## src/rtl/memory_arbiter_pkg.sv

```systemverilog
// Shared types for the memory arbiter: register-width value type, arbiter
// FSM states and a helper that sizes port-index fields.
package memory_arbiter_pkg;

  localparam int REG_WIDTH = 32;

  typedef logic [REG_WIDTH-1:0] regval_t;

  typedef enum logic [1:0] {
    IDLE,
    ISSUE,
    WAIT
  } arbiter_state_t;

  // Width of a field holding a port index; never narrower than one bit so a
  // single-port build still has a legal owner register.
  function automatic int index_width(input int count);
    return (count > 1) ? $clog2(count) : 1;
  endfunction

endpackage

```

## src/rtl/memory_arbiter_round_robin_picker.sv

```systemverilog
// Rotating-priority request picker: scans the request vector starting one
// past the last owner, wrapping, and returns the first requester as a one-hot
// winner together with a valid flag.
module round_robin_picker
  import memory_arbiter_pkg::*;
#(
  parameter int PORT_COUNT = 3,
  localparam int INDEX_W = index_width(PORT_COUNT)
) (
  input  logic [PORT_COUNT-1:0] request,
  input  logic [INDEX_W-1:0]    last_owner,
  output logic [PORT_COUNT-1:0] winner,
  output logic                  valid
);

  int                 candidate;
  logic [INDEX_W-1:0] candidate_index;

  // Walk the ports in priority order and keep only the first one asserted.
  always_comb begin
    winner          = '0;
    valid           = 1'b0;
    candidate       = 0;
    candidate_index = '0;
    for (int offset = 1; offset <= PORT_COUNT; offset++) begin
      candidate = int'(last_owner) + offset;
      if (candidate >= PORT_COUNT) begin
        candidate = candidate - PORT_COUNT;
      end
      candidate_index = INDEX_W'(candidate);
      if (!valid && request[candidate_index]) begin
        winner[candidate_index] = 1'b1;
        valid                   = 1'b1;
      end
    end
  end

endmodule

```

## src/rtl/memory_arbiter.sv

```systemverilog
// Round-robin arbiter giving several requesters access to one memory port,
// with a single transaction outstanding at a time (IDLE -> ISSUE -> WAIT).
// Optional watchdog enabled by defining MEMORY_ARBITER_TIMEOUT_EN: a stuck
// transaction is abandoned after TIMEOUT_CYCLES and reported via error.
module memory_arbiter
  import memory_arbiter_pkg::*;
#(
  parameter int PORT_COUNT     = 3,
  parameter int TIMEOUT_CYCLES = 255
) (
  input  logic                         clock,
  input  logic                         reset_n,
  input  logic [PORT_COUNT-1:0]        req_valid,
  input  logic [PORT_COUNT-1:0]        req_write,
  input  regval_t [PORT_COUNT-1:0]     req_address,
  input  regval_t [PORT_COUNT-1:0]     req_data,
  output logic [PORT_COUNT-1:0]        req_grant,
  output logic [PORT_COUNT-1:0]        resp_valid,
  output regval_t                      resp_data,
  output regval_t                      mem_address,
  output regval_t                      mem_write_data,
  output logic                         mem_read_enable,
  output logic                         mem_write_enable,
  input  logic                         mem_ready,
  input  logic                         mem_done,
  input  regval_t                      mem_read_data,
  output logic                         error
);

  localparam int INDEX_W = index_width(PORT_COUNT);

  // Reject parameter values outside the supported range at elaboration.
  if (PORT_COUNT < 1 || PORT_COUNT > 8) begin : g_bad_port_count
    $error("memory_arbiter: PORT_COUNT must be 1..8");
  end
  if (TIMEOUT_CYCLES < 1 || TIMEOUT_CYCLES > 65535) begin : g_bad_timeout
    $error("memory_arbiter: TIMEOUT_CYCLES must be 1..65535");
  end

  arbiter_state_t          state;
  arbiter_state_t          state_next;
  logic [INDEX_W-1:0]      owner;
  logic [INDEX_W-1:0]      pick_index;
  logic [PORT_COUNT-1:0]   pick_winner;
  logic                    pick_valid;
  regval_t                 cmd_address;
  regval_t                 cmd_data;
  logic                    cmd_write;
  logic                    first_issue;
  logic [PORT_COUNT-1:0]   resp_valid_q;
  regval_t                 resp_data_q;
  logic                    error_q;
  logic                    done_hit;
  logic                    timeout_hit;
  logic                    timeout_fire;

  // The owner register doubles as "last owner" for the rotating priority.
  round_robin_picker #(
    .PORT_COUNT (PORT_COUNT)
  ) picker (
    .request    (req_valid),
    .last_owner (owner),
    .winner     (pick_winner),
    .valid      (pick_valid)
  );

  // Convert the one-hot winner into an index for capture and ownership.
  always_comb begin
    pick_index = '0;
    for (int i = 0; i < PORT_COUNT; i++) begin
      if (pick_winner[i]) begin
        pick_index = INDEX_W'(i);
      end
    end
  end

  assign done_hit = (state == WAIT) && mem_done;

`ifdef MEMORY_ARBITER_TIMEOUT_EN
  logic [15:0] timeout_count;

  assign timeout_hit = ((state == ISSUE) || (state == WAIT)) &&
                       (timeout_count == 16'(TIMEOUT_CYCLES - 1));

  // Count cycles spent on the current transaction, restarting at each capture.
  always_ff @(posedge clock or negedge reset_n) begin
    if (!reset_n) begin
      timeout_count <= '0;
    end else if (state == IDLE) begin
      timeout_count <= '0;
    end else begin
      timeout_count <= timeout_count + 16'd1;
    end
  end
`else
  assign timeout_hit = 1'b0;
`endif

  // A real completion arriving in the same cycle as the watchdog wins.
  assign timeout_fire = timeout_hit && !done_hit;

  // FSM state register.
  always_ff @(posedge clock or negedge reset_n) begin
    if (!reset_n) begin
      state <= IDLE;
    end else begin
      state <= state_next;
    end
  end

  // Next-state selection and the combinational command/grant outputs.
  always_comb begin
    state_next       = state;
    req_grant        = '0;
    mem_read_enable  = 1'b0;
    mem_write_enable = 1'b0;
    case (state)
      IDLE: begin
        if (pick_valid) begin
          state_next = ISSUE;
        end
      end
      ISSUE: begin
        mem_read_enable  = !cmd_write;
        mem_write_enable = cmd_write;
        if (first_issue) begin
          req_grant[owner] = 1'b1;
        end
        if (timeout_fire) begin
          state_next = IDLE;
        end else if (mem_ready) begin
          state_next = WAIT;
        end
      end
      WAIT: begin
        if (done_hit || timeout_fire) begin
          state_next = IDLE;
        end
      end
      default: state_next = IDLE;
    endcase
  end

  // Capture the winning command, track ownership and register responses.
  always_ff @(posedge clock or negedge reset_n) begin
    if (!reset_n) begin
      owner        <= INDEX_W'(PORT_COUNT - 1);
      cmd_address  <= '0;
      cmd_data     <= '0;
      cmd_write    <= 1'b0;
      first_issue  <= 1'b0;
      resp_valid_q <= '0;
      resp_data_q  <= '0;
      error_q      <= 1'b0;
    end else begin
      resp_valid_q <= '0;
      error_q      <= 1'b0;
      if (state == IDLE && pick_valid) begin
        owner       <= pick_index;
        cmd_address <= req_address[pick_index];
        cmd_data    <= req_data[pick_index];
        cmd_write   <= req_write[pick_index];
        first_issue <= 1'b1;
      end
      if (state == ISSUE) begin
        first_issue <= 1'b0;
      end
      if (done_hit) begin
        resp_valid_q[owner] <= 1'b1;
        resp_data_q         <= cmd_write ? '0 : mem_read_data;
      end
      if (timeout_fire) begin
        resp_valid_q[owner] <= 1'b1;
        resp_data_q         <= '0;
        error_q             <= 1'b1;
      end
    end
  end

  assign resp_valid     = resp_valid_q;
  assign resp_data      = resp_data_q;
  assign error          = error_q;
  assign mem_address    = cmd_address;
  assign mem_write_data = cmd_data;

endmodule

```

## config.mk

```make
export PLATFORM = asap7
export DESIGN_NAME = memory_arbiter
export DESIGN_NICKNAME = d
export VERILOG_FILES = /design/src/rtl/memory_arbiter_pkg.sv /design/src/rtl/memory_arbiter_round_robin_picker.sv /design/src/rtl/memory_arbiter.sv
export SDC_FILE = /design/constraint.sdc
export NUM_CORES = 1
export LEC_CHECK = 0
export ABC_CLOCK_PERIOD_IN_PS = 560
export BUFFER_PORTS_ARGS = -buffer_cell BUFx2_ASAP7_75t_R
export CELL_PAD_IN_SITES_DETAIL_PLACEMENT = 0
export CELL_PAD_IN_SITES_GLOBAL_PLACEMENT = 1
export CORE_UTILIZATION = 38
export CORNER = TC
export DETAILED_ROUTE_END_ITERATION = 12
export PLACE_DENSITY = 0.94
export SLEW_MARGIN = 10
export SYNTH_ARGS = -nofsm -noshare
export SYNTH_HDL_FRONTEND = slang
export SYNTH_SLANG_ARGS = --single-unit
```

## constraint.sdc

```tcl
# times in ps, capacitances in fF
create_clock -name clock -period 560 [get_ports clock]
set_input_delay 140 -clock clock [delete_from_list [all_inputs] [get_ports clock]]
set_output_delay 140 -clock clock [all_outputs]
set_load 1 [all_outputs]
```

Word level (Yosys, flattened, before mapping)
Index checks and enable logic that the tools add are counted.
- register bits after elaboration: 105
- input port bits: 234
- word-level logic and storage cells: 90
- output and inout port bits: 105
- RAM bits: 0
- bits in latches: 0
- memories: 0
- bits in read-only memories: 0
- magnitude comparators: 12
- multiply operators: 0
- equality and inequality tests: 5
- divide/modulo/power cells: 0
- bitwise gates (word level): 2
- reduce and logical (&&, ||, !) cells: 14
- multiplexer cells: 43
- $add $sub $neg: 6
- shift-type cells: 0
- operator list (cell ; count):
    32-bit binary-select mux with 2-bit select ; 2
    32-bit 2-to-1 mux ; 3
    3-bit 2-to-1 mux ; 6
    1-bit 2-to-1 mux ; 16
    2-bit by 3-bit less-than comparator with 1-bit output (second input constant) ; 5
    2-bit 2-to-1 mux ; 7
    3-bit by 2-bit >= comparator with 1-bit output (second input constant) ; 3
    1-bit binary-select mux with 2-bit select ; 4
    1-bit demux with 2-bit select ; 4
    2-bit by 1-bit >= comparator with 1-bit output (second input constant) ; 4
    1-bit logical AND ; 8
    2-bit by 2-bit adder with 3-bit output (second input constant) ; 2
    2-bit != test (second input constant) ; 3
    3-bit OR ; 2
    2-bit one-hot mux with 3 select lines ; 1
    2-bit by 1-bit subtractor with 2-bit output (second input constant) ; 3
    2-bit by 1-bit adder with 3-bit output (second input constant) ; 1
    1-bit zero test ; 3
    3-bit AND reduction ; 1
    2-bit by 1-bit equality test with 1-bit output (second input constant) ; 1
    2-bit equality test (second input constant) ; 1
    2-bit zero test ; 1
    2-bit nonzero test ; 1

Depth between registers and ports, before layout
Gate-level depths: netlist of the first run.
- depth in word-level cells: 16
- mapped depth: 8
- depth with buffers taken out: 5

Modules after synthesis
Synthesis of the first run repeated with hierarchy kept, for this count alone.
- cell total of the unflattened synthesis: 701
- area total of the unflattened synthesis: 93.137 µm²
- by module, submodules not included (module ; cells an instance ; instances ; sequential area each (µm²) ; area an instance (µm²)):
    memory_arbiter ; 688 ; 1 ; 39.803 ; 91.927
    round_robin_picker ; 13 ; 1 ; 0.000 ; 1.210

Worst setup path after synthesis of the first run
Ideal clock, no wire load.
- path type: in2reg
- start: input port req_valid[0]
- end: register cmd_write
- stages on the path: 7
- library setup time: 8.5 ps
- data required time: 551.5 ps
- path buffers: 2
- setup slack: 222.9 ps
- arrival time: 328.6 ps
- cell sequence: INVx1 > OR3x1 > OA211x2 > BUFx3 > BUFx2 > AO21x1 > AO222x2
- cells in the longest elaborated chain, start to end: 13
- elaborated cells between the ends (all ways): 23
- those cells by class: mux: 16; bitwise: 2; reduce/logical: 5
- ends and longest elaborated chain (item ; line ; RTL):
    from (decl) ; memory_arbiter.sv:13 ; input logic [PORT_COUNT-1:0] req_valid,
    1-bit binary-select mux with 2-bit select ; memory_arbiter_round_robin_picker.sv:31 ; if (!valid && request[candidate_index]) begin
    1-bit 2-to-1 mux (implied by the code) ; memory_arbiter_round_robin_picker.sv:31 ;
    1-bit 2-to-1 mux ; memory_arbiter_round_robin_picker.sv:31 ;
    1-bit zero test ; memory_arbiter_round_robin_picker.sv:31 ;
    1-bit logical AND ; memory_arbiter_round_robin_picker.sv:31 ;
    1-bit 2-to-1 mux ; memory_arbiter_round_robin_picker.sv:31 ;
    1-bit zero test ; memory_arbiter_round_robin_picker.sv:31 ;
    1-bit logical AND ; memory_arbiter_round_robin_picker.sv:31 ;
    3-bit 2-to-1 mux ; memory_arbiter_round_robin_picker.sv:31 ;
    1-bit 2-to-1 mux ; memory_arbiter.sv:71 ; if (pick_winner[i]) begin
    2-bit 2-to-1 mux ; memory_arbiter.sv:71 ;
    1-bit binary-select mux with 2-bit select ; memory_arbiter.sv:162 ; cmd_write <= req_write[pick_index];
    1-bit 2-to-1 mux (implied by the code) ; memory_arbiter.sv:162 ;
    to (signal assigned) ; memory_arbiter.sv:162 ;
    to (decl) ; memory_arbiter.sv:48 ; logic cmd_write;
Several ways; a longest one is shown, not always the timed one. The select of a mux whose other input is x is not followed.
A chain may end at the register's enable or synchronous reset.

Final worst setup path of the first run
- start: register state[0]
- end: output port req_grant[1]
- cells in the longest elaborated chain, start to end: 2
- ends and longest elaborated chain (item ; line ; RTL):
    from (decl) ; memory_arbiter.sv:40 ; arbiter_state_t state;
    from (signal assigned) ; memory_arbiter.sv:107 ; state <= state_next;
    2-bit by 1-bit equality test with 1-bit output ; memory_arbiter.sv:117 ; case (state)
    3-bit 2-to-1 mux ; memory_arbiter.sv:117 ;
    to (decl) ; memory_arbiter.sv:17 ; output logic [PORT_COUNT-1:0] req_grant,
Every way passes these cells.

==> impl_metrics.toml, run 1 <==
[cts]
ctsHoldBuffers = 0
clk_pin_slew_ps = 32
worst_skew_pair.late_latency_ps = 67
clockRootBuffer = "BUFx4_ASAP7_75t_R"
clock_path_buffers = 2
htree_num_levels = 3
cts_buffers = 9
tritoncts = "built"
post-cts-setup-buffer-count = 0
numClockSinks = 105
cts-resized-gates = 0

[die]
die_w_um = 16.6
num_io_pins = 339
floorplan.initialDensity_pct = 38.9
chipHeight_um = 16.6
num_rows = 53
design.core.area_um2 = 209
die-area_um2 = 276

[critical_path]
critPathRequiredTime_ps = 420
delay_contributed_by_the_slowest_stage_of_the_critical_path_ps = 92
crit_end_element = "output pin"
ff2ff_path_depth = 6
path_cells = "INVx1 > NAND2x1 > NOR2x1 > AND3x1 > BUFx2"
start_kind = "flop"
reg2reg_to = "mem_write_data[19]"
setup_slack_on_the_worst_flop_to_flop_path_ps = 157
cpMaxStageDelayCell = "DFFASRHQNx1_ASAP7_75t_R"
worstReg2RegStart = "owner[0]"
criticalPathCategory = "flop to output pin"
cp_data_arrival_time_ps = 299
worst-path-max-fanout = 6

[placement]
dp_hpwl_mm = 1.85
gpl.final_weighted_congestion = 0.565
dp_cells = 1066
place.port_buffers = 337
dp_worst_setup_slack_ps = 119

[pwr]
finalPower_w = 0.00116
power_report.internal_total_w = 0.000732
switching_share_pct = 36.9
clkPwrFrac_pct = 10.5
p_per_area_nw_per_um2 = 10400
switchingPower_w = 0.000428
leakagePower_nw = 73.3
pwr-share-seq_pct = 34.7
p_comb_share_pct = 54.8
ir_worst_vdd_uv = 2340

[global_routing]
grt.overflow.total = 0
first_global_vias = 6905
grt_first_pass_wirelength_mm = 3.66
grt_start_max_net_pins = 70
groute.usage.overall_pct = 10.4

[drt]
num_vias = 7454
dr.first_iter.drc_count = 184
route.detailed.wl_per_inst_um = 2.23
m2Wirelength_um = 806
drc = 0
m4_wirelength_um = 368
m3_wirelength_um = 969
vias_per_cell = 6.89
drt-pass1-iter-count = 4
routed_wl_mm = 2.42
drtAntennaViolNets = 0

[timing]
relSlewSlack_pct = 24.4
finClkSkew_ps = 4.55
fmax_mhz = 2280
max_slew.worst_pin.slew_ps = 242
setup_viol_count_final = 0
report.final.hold_viol_count = 0
finalSetupTns_ps = 0
layout_setup_ws_ps = 121
rsz0062_at_grt = "no"
final_period_minus_worst_setup_slack_ps = 439
final_min_period_over_clock_period_pct = 78.3
final_max_slew_viol_count = 0

[finish]
syn2layout_area_growth_pct = 37.8
commonest_cells_after_routing_fill_and_taps_aside = "BUFx2_ASAP7_75t_R, AND3x1_ASAP7_75t_R, INVx1_ASAP7_75t_R"
nets = 1205
mostFrequentLayoutCell = "BUFx2_ASAP7_75t_R"
finish.cell_count_without_fillers = 1082
antenna-diode-count = 0
final_layout_size_suffix_gt1_share_pct = 44.6

[synth]
synth_compound_gate_area_share_pct = 25.9
yosys_register_bits = 105
synth.yosys.seq_area_share_pct = 49.0
synthXorXnorAreaFrac_pct = 0
synthAdderAreaFrac_pct = 0
simple_logic_cell_fraction_of_the_synthesized_area_pct = 13.4
syn_area_per_cell_um2 = 0.144
syn-cell-area_um2 = 81.2
synth_top_area_cell = "DFFASRHQNx1_ASAP7_75t_R"
netlist-cell-type-count = 24
post_synth_main_area_contributors = "DFFASRHQNx1_ASAP7_75t_R, AO222x2_ASAP7_75t_R, AND3x1_ASAP7_75t_R, AO21x1_ASAP7_75t_R, INVx1_ASAP7_75t_R"
synthDominantCellAreaShare_pct = 49.0
count_of_synthesis_stage_warnings_from_yosys = 1
synthCells = 565
dominant_combinational_cell_family_by_area_after_synthesis = "compound AO/OA/AOI/OAI gates"

[run_status]
outcome = "finished clean"

[hold_path]
hold_path_startpoint = "first_issue"
min_path_cells = 1
timing.hold.worst.class = "flop to flop"
timing.hold.worst_endpoint = "first_issue"

[run]
cap_violations = 0
[cell usage after synthesis, drive strengths merged]
master     count
TIELO          1
NOR2           1
AND3         108
AND4           2
AND2           2
AO221          1
NAND2          3
NAND3          2
AO21         102
INV          107
TIEHI          1
AOI21          1
OAI21          3
AO222         64
BUF           56
DFFASRHQN    105
OA211          1
OA21           2
OR3            3
[routing by layer]
metal  vias up  global-route usage [%]
M7           -                       0
M5           4                    7.17
M6           2                       0
M1        2725                       -
M2        3842                    21.7
M3         662                    17.1
M4         219                    6.16
[through the flow]
step / util (%) / instance area [um2] / hold WS, ps
floorplan: - / 85.7 / 57.0
global placement: 52.6 / 110 / 58.3
detailed placement: 52.6 / 110 / 59.3
CTS: 53.6 / 112 / 57.8
global route: 53.6 / 112 / 59.4
finish: 53.6 / 112 / 57.2
[worst max path at each step]
stage,slack (ps),cells past startpoint,startpoint,end
after global routing,104,5,state[0],req_grant[2]
after CTS,119,5,state[0],req_grant[2]
after detailed placement,119,7,req_valid[0],mem_write_data[21]
after floorplan,223,7,req_valid[0],cmd_write
final,121,5,state[0],req_grant[1]
after global placement,124,7,req_valid[0],mem_address[13]
[critical path, delay by kind of cell (launching register included)]
kind                   cells  cell delay [ps]
buffers and inverters      2               62
flip-flops                 1               92
AND/OR/NAND/NOR            3               75
[flip-flops by register name (all words and copies together), names as in the netlist]
register and flops:
mem_address 32, owner 2, resp_data 32, cmd_write 1, resp_valid 3, first_issue 1
mem_write_data 32, state 2
[power groups by stage]
stage	registers [W]	clock network, W	logic, W
6_report	0.000402	0.000121	0.000636
5_1_grt	0.000407	0.000130	0.000669
4_1_cts	0.000403	0.000124	0.000640
3_5_place_dp	0.000411	0	0.000639
3_3_place_gp	0.000409	0	0.000635
2_1_floorplan	0.000398	0	0.000483
[final cells by class]
type	instances	area [um2]
inverters	107	4.71
fillers	1171	96.7
repair buffers	347	25.6
flip-flops and latches	105	39.8
well taps	106	3.09
clock buffers	9	0.919
multi-input cells	295	32.0
clock inverters	7	1.17
tie cells	106	4.64
[logic make-up (layout without fill, tap and decap cells)]
logic type	count (synthesis)	in the layout
flops	105	105
other cells	2	106
compound gates	174	174
buf+inv	163	470
simple gates	121	121
(Power assumes the default switching activity.)
==> inputs of run 2 (changes only) <==
--- a/config.mk
+++ b/config.mk
@@ -5,14 +5,15 @@
 export SDC_FILE = /design/constraint.sdc
 export NUM_CORES = 1
 export LEC_CHECK = 0
-export ABC_CLOCK_PERIOD_IN_PS = 560
+export ABC_AREA = 1
+export ABC_CLOCK_PERIOD_IN_PS = 450
 export BUFFER_PORTS_ARGS = -buffer_cell BUFx2_ASAP7_75t_R
 export CELL_PAD_IN_SITES_DETAIL_PLACEMENT = 0
 export CELL_PAD_IN_SITES_GLOBAL_PLACEMENT = 1
 export CORE_UTILIZATION = 38
 export CORNER = TC
 export DETAILED_ROUTE_END_ITERATION = 12
-export PLACE_DENSITY = 0.94
+export PLACE_DENSITY = 0.89
 export SLEW_MARGIN = 10
 export SYNTH_ARGS = -nofsm -noshare
 export SYNTH_HDL_FRONTEND = slang
==> constraint.sdc (replaced) <==
# times in ps, capacitances in fF
create_clock -name clock -period 450 [get_ports clock]
set_input_delay 112.5 -clock clock [delete_from_list [all_inputs] [get_ports clock]]
set_output_delay 112.5 -clock clock [all_outputs]
set_load 1 [all_outputs]
==> impl_metrics.toml, run 2 <==
[run_status]
outcome = "finished, violations left"
violations = "setup timing"

[critical_path]
setup_slack_on_the_worst_flop_to_flop_path_ps = -9
cpMaxStageDelayCell = "DFFASRHQNx1_ASAP7_75t_R"
critPathRequiredTime_ps = 501
path_cells = "BUFx3 > XOR2x2 > NOR2x1 > INVx1 > NAND2x1 > NOR2x1 > AOI21x1 > BUFx24 > NAND3x1 > NAND2x1 > OAI21x1"
cp_data_arrival_time_ps = 510
delay_contributed_by_the_slowest_stage_of_the_critical_path_ps = 79
worst-path-max-fanout = 103
critPathTopFamily = "simple AND/OR/NAND/NOR gates"
crit_end_element = "flop"
criticalPathCategory = "flop to flop"
worst-path-buf-inv = 3
start_kind = "flop"

[synth]
syn-cell-area_um2 = 109
count_of_synthesis_stage_warnings_from_yosys = 1
commonest_cells_in_the_synthesized_netlist = "INVx1_ASAP7_75t_R, AOI21x1_ASAP7_75t_R, DFFASRHQNx1_ASAP7_75t_R"
netlist-cell-type-count = 26
synth_top_area_cell = "DFFASRHQNx1_ASAP7_75t_R"
synth.yosys.seq_area_share_pct = 36.5
synthDominantCellAreaShare_pct = 36.5
synthCells = 857
syn_area_per_cell_um2 = 0.127
dominantRegCellSynth = "DFFASRHQNx1_ASAP7_75t_R"
post-synth-top-count-cell = "INVx1_ASAP7_75t_R"
post_synth_main_area_contributors = "DFFASRHQNx1_ASAP7_75t_R, AOI21x1_ASAP7_75t_R, NAND3x1_ASAP7_75t_R, OAI21x1_ASAP7_75t_R, INVx1_ASAP7_75t_R"
synth-async-reset-ratio_pct = 100
yosys_register_bits = 105

[finish]
final_layout_size_suffix_gt1_share_pct = 35.3
nets = 1499
final.fill_count = 1583
mostFrequentLayoutCell = "BUFx2_ASAP7_75t_R"
syn2layout_area_growth_pct = 29.4
commonest_cells_after_routing_fill_and_taps_aside = "BUFx2_ASAP7_75t_R, INVx1_ASAP7_75t_R, AOI21x1_ASAP7_75t_R"
multi_input_area_um2 = 55.7
regArea_um2 = 39.8
antenna-diode-count = 0

[pwr]
power_report.internal_total_w = 0.00108
ir_worst_vdd_uv = 5180
switchingPower_w = 0.000931
finalPower_w = 0.00201
pwr-share-seq_pct = 25.7
p_comb_share_pct = 66.1
clkPwrFrac_pct = 8.2
p_per_area_nw_per_um2 = 14200
leakagePower_nw = 97.0
switching_share_pct = 46.3

[placement]
dp_worst_setup_slack_ps = 39.0
gpl.final_weighted_congestion = 0.561
place.port_buffers = 337
dp_hpwl_mm = 2.17

[cts]
cts_buffers = 9
htree_num_levels = 3
numClockSinks = 105
ctsHoldBuffers = 0
worst_skew_pair.late_latency_ps = 70
tritoncts = "built"
clock_path_buffers = 2
clockRootBuffer = "BUFx4_ASAP7_75t_R"
clk_pin_slew_ps = 34

[timing]
report.final.hold_viol_count = 0
final_period_minus_worst_setup_slack_ps = 459
max_slew.worst_pin.slew_ps = 288
rsz0062_at_grt = "yes"
setup_viol_count_final = 9
finClkSkew_ps = 4.98
fmax_mhz = 2180
final_max_slew_viol_count = 0
relSlewSlack_pct = 9.95
final_min_period_over_clock_period_pct = 102
layout_setup_ws_ps = -8.92

[global_routing]
groute.usage.overall_pct = 9.51
first_global_vias = 8471
grt_first_pass_wirelength_mm = 4.39
grt.overflow.total = 0
grt_start_max_net_pins = 104

[drt]
dr.first_iter.drc_count = 134
drt-pass1-iter-count = 4
drc = 0
route.detailed.wl_per_inst_um = 2.03
num_vias = 8962
routed_wl_mm = 2.83
vias_per_cell = 6.43
drtAntennaViolNets = 0

[run]
cap_violations = 0

[die]
die_w_um = 19.0
num_rows = 62
num_io_pins = 339
floorplan.initialDensity_pct = 38.6
chipHeight_um = 19.0
die-area_um2 = 359
design.core.area_um2 = 283

[hold_path]
timing.hold.worst.class = "input port to flop"
[run 2: repair_timing]
item | 4_1_cts | 5_1_grt
resized for setup | 0 | 1
setup endpoints to repair | 0 | 17
setup buffers | 0 | 4
[run 2: cells by family (layout without fill, tap and decap cells)]
logic type | count (synthesis) | after routing | synth area share [%]
DFF | 105 | 105 | 36.5
AOI/OAI and AO/OA | 239 | 239 | 24.6
and+or+nand+nor | 266 | 266 | 26.1
other | 2 | 106 | 0.0801
buffers and inverters | 244 | 553 | 12.6
xor gates and xnor gates | 1 | 1 | 0.147
[run 2: area by class of cell]
type | count | area share (%)
clock buffers | 9 | 0.650
clock inverters | 7 | 0.877
inverters | 179 | 5.55
multi-input cells | 506 | 39.4
flip-flops and latches | 105 | 28.2
well taps | 124 | 2.56
tie cells | 106 | 3.28
repair buffers | 358 | 19.5
[run 2: final timing paths]
kind                               from            endpoint  cells past startpoint
max                            owner[1]     mem_address[31]                     11
min reg2reg                resp_data[3]        resp_data[3]                      2
min                           mem_ready            state[0]                      2
max in group asynchronous       reset_n  mem_write_data[17]                      2
min in group asynchronous       reset_n   mem_write_data[7]                      1
max reg2reg                    owner[1]     mem_address[31]                     11
[run 2: power by group through the flow]
stage	Sequential [W]	Clock, W	Combinational [W]
2_1_floorplan	0.000520	0	0.00107
6_report	0.000517	0.000165	0.00133
3_5_place_dp	0.000530	0	0.00132
3_3_place_gp	0.000528	0	0.00131
4_1_cts	0.000520	0.000166	0.00132
5_1_grt	0.000523	0.000174	0.00140
[run 2: metal layers]
metal	track usage, %	up-vias	wire [um]
M6	0	0	0
M5	4.79	4	227
M2	21.2	4714	1010
M4	3.76	199	348
M1	-	3393	-
M7	0	-	0
M3	17.4	652	1250
[run 2: stage by stage]
stage | hold WS [ps] | instances | instance area, um2 | util [%] | setup TNS, ps
after floorplan | 71.7 | 961 | 114 | - | 0
after global placement | 69.5 | 1374 | 139 | 49.0 | 0
after detailed placement | 69.6 | 1374 | 139 | 49.0 | 0
after CTS | 45.5 | 1390 | 141 | 49.8 | 0
after global routing | 45.5 | 1394 | 141 | 49.9 | -12.3
final | 48.5 | 1394 | 141 | 49.9 | -41.4
==> inputs of run 3 (changes only) <==
--- a/config.mk
+++ b/config.mk
@@ -8,7 +8,7 @@
 export ABC_AREA = 1
 export ABC_CLOCK_PERIOD_IN_PS = 450
 export BUFFER_PORTS_ARGS = -buffer_cell BUFx2_ASAP7_75t_R
-export CELL_PAD_IN_SITES_DETAIL_PLACEMENT = 0
+export CELL_PAD_IN_SITES_DETAIL_PLACEMENT = 1
 export CELL_PAD_IN_SITES_GLOBAL_PLACEMENT = 1
 export CORE_UTILIZATION = 38
 export CORNER = TC
==> impl_metrics.toml, run 3 (synthesis results as in run 2) <==
[die]
chipHeight_um = 19.0
num_io_pins = 339
die-area_um2 = 359
num_rows = 62
floorplan.initialDensity_pct = 38.6
design.core.area_um2 = 283
die_w_um = 19.0

[finish]
final_layout_size_suffix_gt1_share_pct = 35.2
syn2layout_area_growth_pct = 29.3
nets = 1499
multi_input_area_um2 = 55.5
regArea_um2 = 39.8
mostFrequentLayoutCell = "BUFx2_ASAP7_75t_R"
antenna-diode-count = 0
commonest_cells_after_routing_fill_and_taps_aside = "BUFx2_ASAP7_75t_R, INVx1_ASAP7_75t_R, AOI21x1_ASAP7_75t_R"
final.fill_count = 2093

[cts]
clockRootBuffer = "BUFx4_ASAP7_75t_R"
htree_num_levels = 3
tritoncts = "built"
cts_buffers = 9
cts-resized-gates = 0
numClockSinks = 105
worst_skew_pair.late_latency_ps = 70
clk_pin_slew_ps = 35
clock_path_buffers = 2

[drt]
highest-signal-layer = "M6"
routed_wl_mm = 3.06
m4_wirelength_um = 366
num_vias = 9061
m3_wirelength_mm = 1.44
m2Wirelength_mm = 1.03
drtAntennaViolNets = 0
route.detailed.wl_per_inst_um = 2.19
drc = 0
drt-pass1-iter-count = 3
dr.first_iter.drc_count = 168
vias_per_cell = 6.50

[placement]
dp_hpwl_mm = 2.40
gpl.final_weighted_congestion = 0.561
place.port_buffers = 337

[timing]
fin_worst_hold_slack_ps = 47.9
finClkSkew_ps = 5.20
final_period_minus_worst_setup_slack_ps = 441
fmax_mhz = 2270
max_slew.worst_pin.slew_ps = 230
report.final.hold_viol_count = 0
finalSetupTns_ps = 0
final_min_period_over_clock_period_pct = 98.1
relSlewSlack_pct = 28.2
setup_viol_count_final = 0
final_max_slew_viol_count = 0
rsz0062_at_grt = "no"

[pwr]
p_per_area_nw_per_um2 = 14300
ir_worst_vdd_uv = 3960
leakagePower_nw = 96.9

[global_routing]
grt.overflow.total = 0
grt_start_max_net_pins = 104
groute.usage.overall_pct = 10.3
first_global_vias = 8945
grt_first_pass_wirelength_mm = 4.71

[hold_path]
timing.hold.worst.class = "input port to flop"

[critical_path]
criticalPathCategory = "flop to flop"
crit_end_element = "flop"
cp_data_arrival_time_ps = 492
start_kind = "flop"
critPathRequiredTime_ps = 500
worst-path-max-fanout = 103

[run_status]
outcome = "finished clean"

[run]
cap_violations = 0
run 3: cell types whose count changed in the layout (fill, tap and decap cells not counted):
cell                 change
NAND3x2_ASAP7_75t_R      -1
NAND3x1_ASAP7_75t_R      +1
run 3: where the power goes:
part           internal (W)  total, W  switching, W
Clock             0.0000488  0.000164      0.000115
Combinational      0.000553   0.00134      0.000784
Sequential         0.000474  0.000518     0.0000445
Total               0.00108   0.00202      0.000944
run 3: what timing repair did:
action | in CTS | in global routing
endpoints found under the setup margin | 0 | 16
hold buffers | 0 | 0
setup buffers | 0 | 4
endpoints found under the hold margin | 0 | 0
run 3: final cells by class:
cell class | instances | share of cell area (%)
Clock inverter | 7 | 0.878
Multi-Input combinational cell | 506 | 39.3
Tie cell | 106 | 3.28
Clock buffer | 9 | 0.651
Tap cell | 124 | 2.56
Sequential cell | 105 | 28.2
Timing Repair Buffer | 358 | 19.5
Inverter | 179 | 5.56
run 3: routing by layer:
layer  vias to the layer above  track usage [%]
M5                           6             4.50
M7                           -                0
M4                         198             4.26
M2                        4830             21.4
M3                         633             20.3
M1                        3394                -
M6                           0                0
run 3: final timing paths:
path | to | cells past startpoint | startpoint | slack [ps]
setup / recovery | mem_address[31] | 11 | owner[0] | 9
hold / removal | state[0] | 2 | mem_ready | 48
setup reg to reg | mem_address[31] | 11 | owner[0] | 9
hold reg to reg | resp_data[29] | 2 | resp_data[29] | 68
max in group asynchronous | mem_write_data[17] | 2 | reset_n | 271
min in group asynchronous | mem_write_data[7] | 1 | reset_n | 54
run 3: critical path, cell delays in order (launching register included):
cell,delay [ps]
DFFASRHQNx1_ASAP7_75t_R,88
BUFx3_ASAP7_75t_R,40
NAND2x1_ASAP7_75t_R,27
NOR2x1_ASAP7_75t_R,17
NOR2x1_ASAP7_75t_R,13
NAND2x1_ASAP7_75t_R,11
NOR2x1_ASAP7_75t_R,17
AOI21x1_ASAP7_75t_R,21
BUFx24_ASAP7_75t_R,39
NAND3x1_ASAP7_75t_R,48
NAND2x1_ASAP7_75t_R,17
OAI21x1_ASAP7_75t_R,15
run 3: metrics by stage:
step / util, % / power [W] / area [um2] / instances / setup slack [ps]
global placement: 49.0 / 0.00183 / 139 / 1374 / 47.9
detailed placement: 49.0 / 0.00186 / 139 / 1374 / 39.3
CTS: 49.8 / 0.00202 / 141 / 1390 / 21.1
global route: 49.9 / 0.00211 / 141 / 1394 / 6.89
finish: 49.9 / 0.00202 / 141 / 1394 / 8.59
floorplan: - / 0.00159 / 114 / 961 / 109
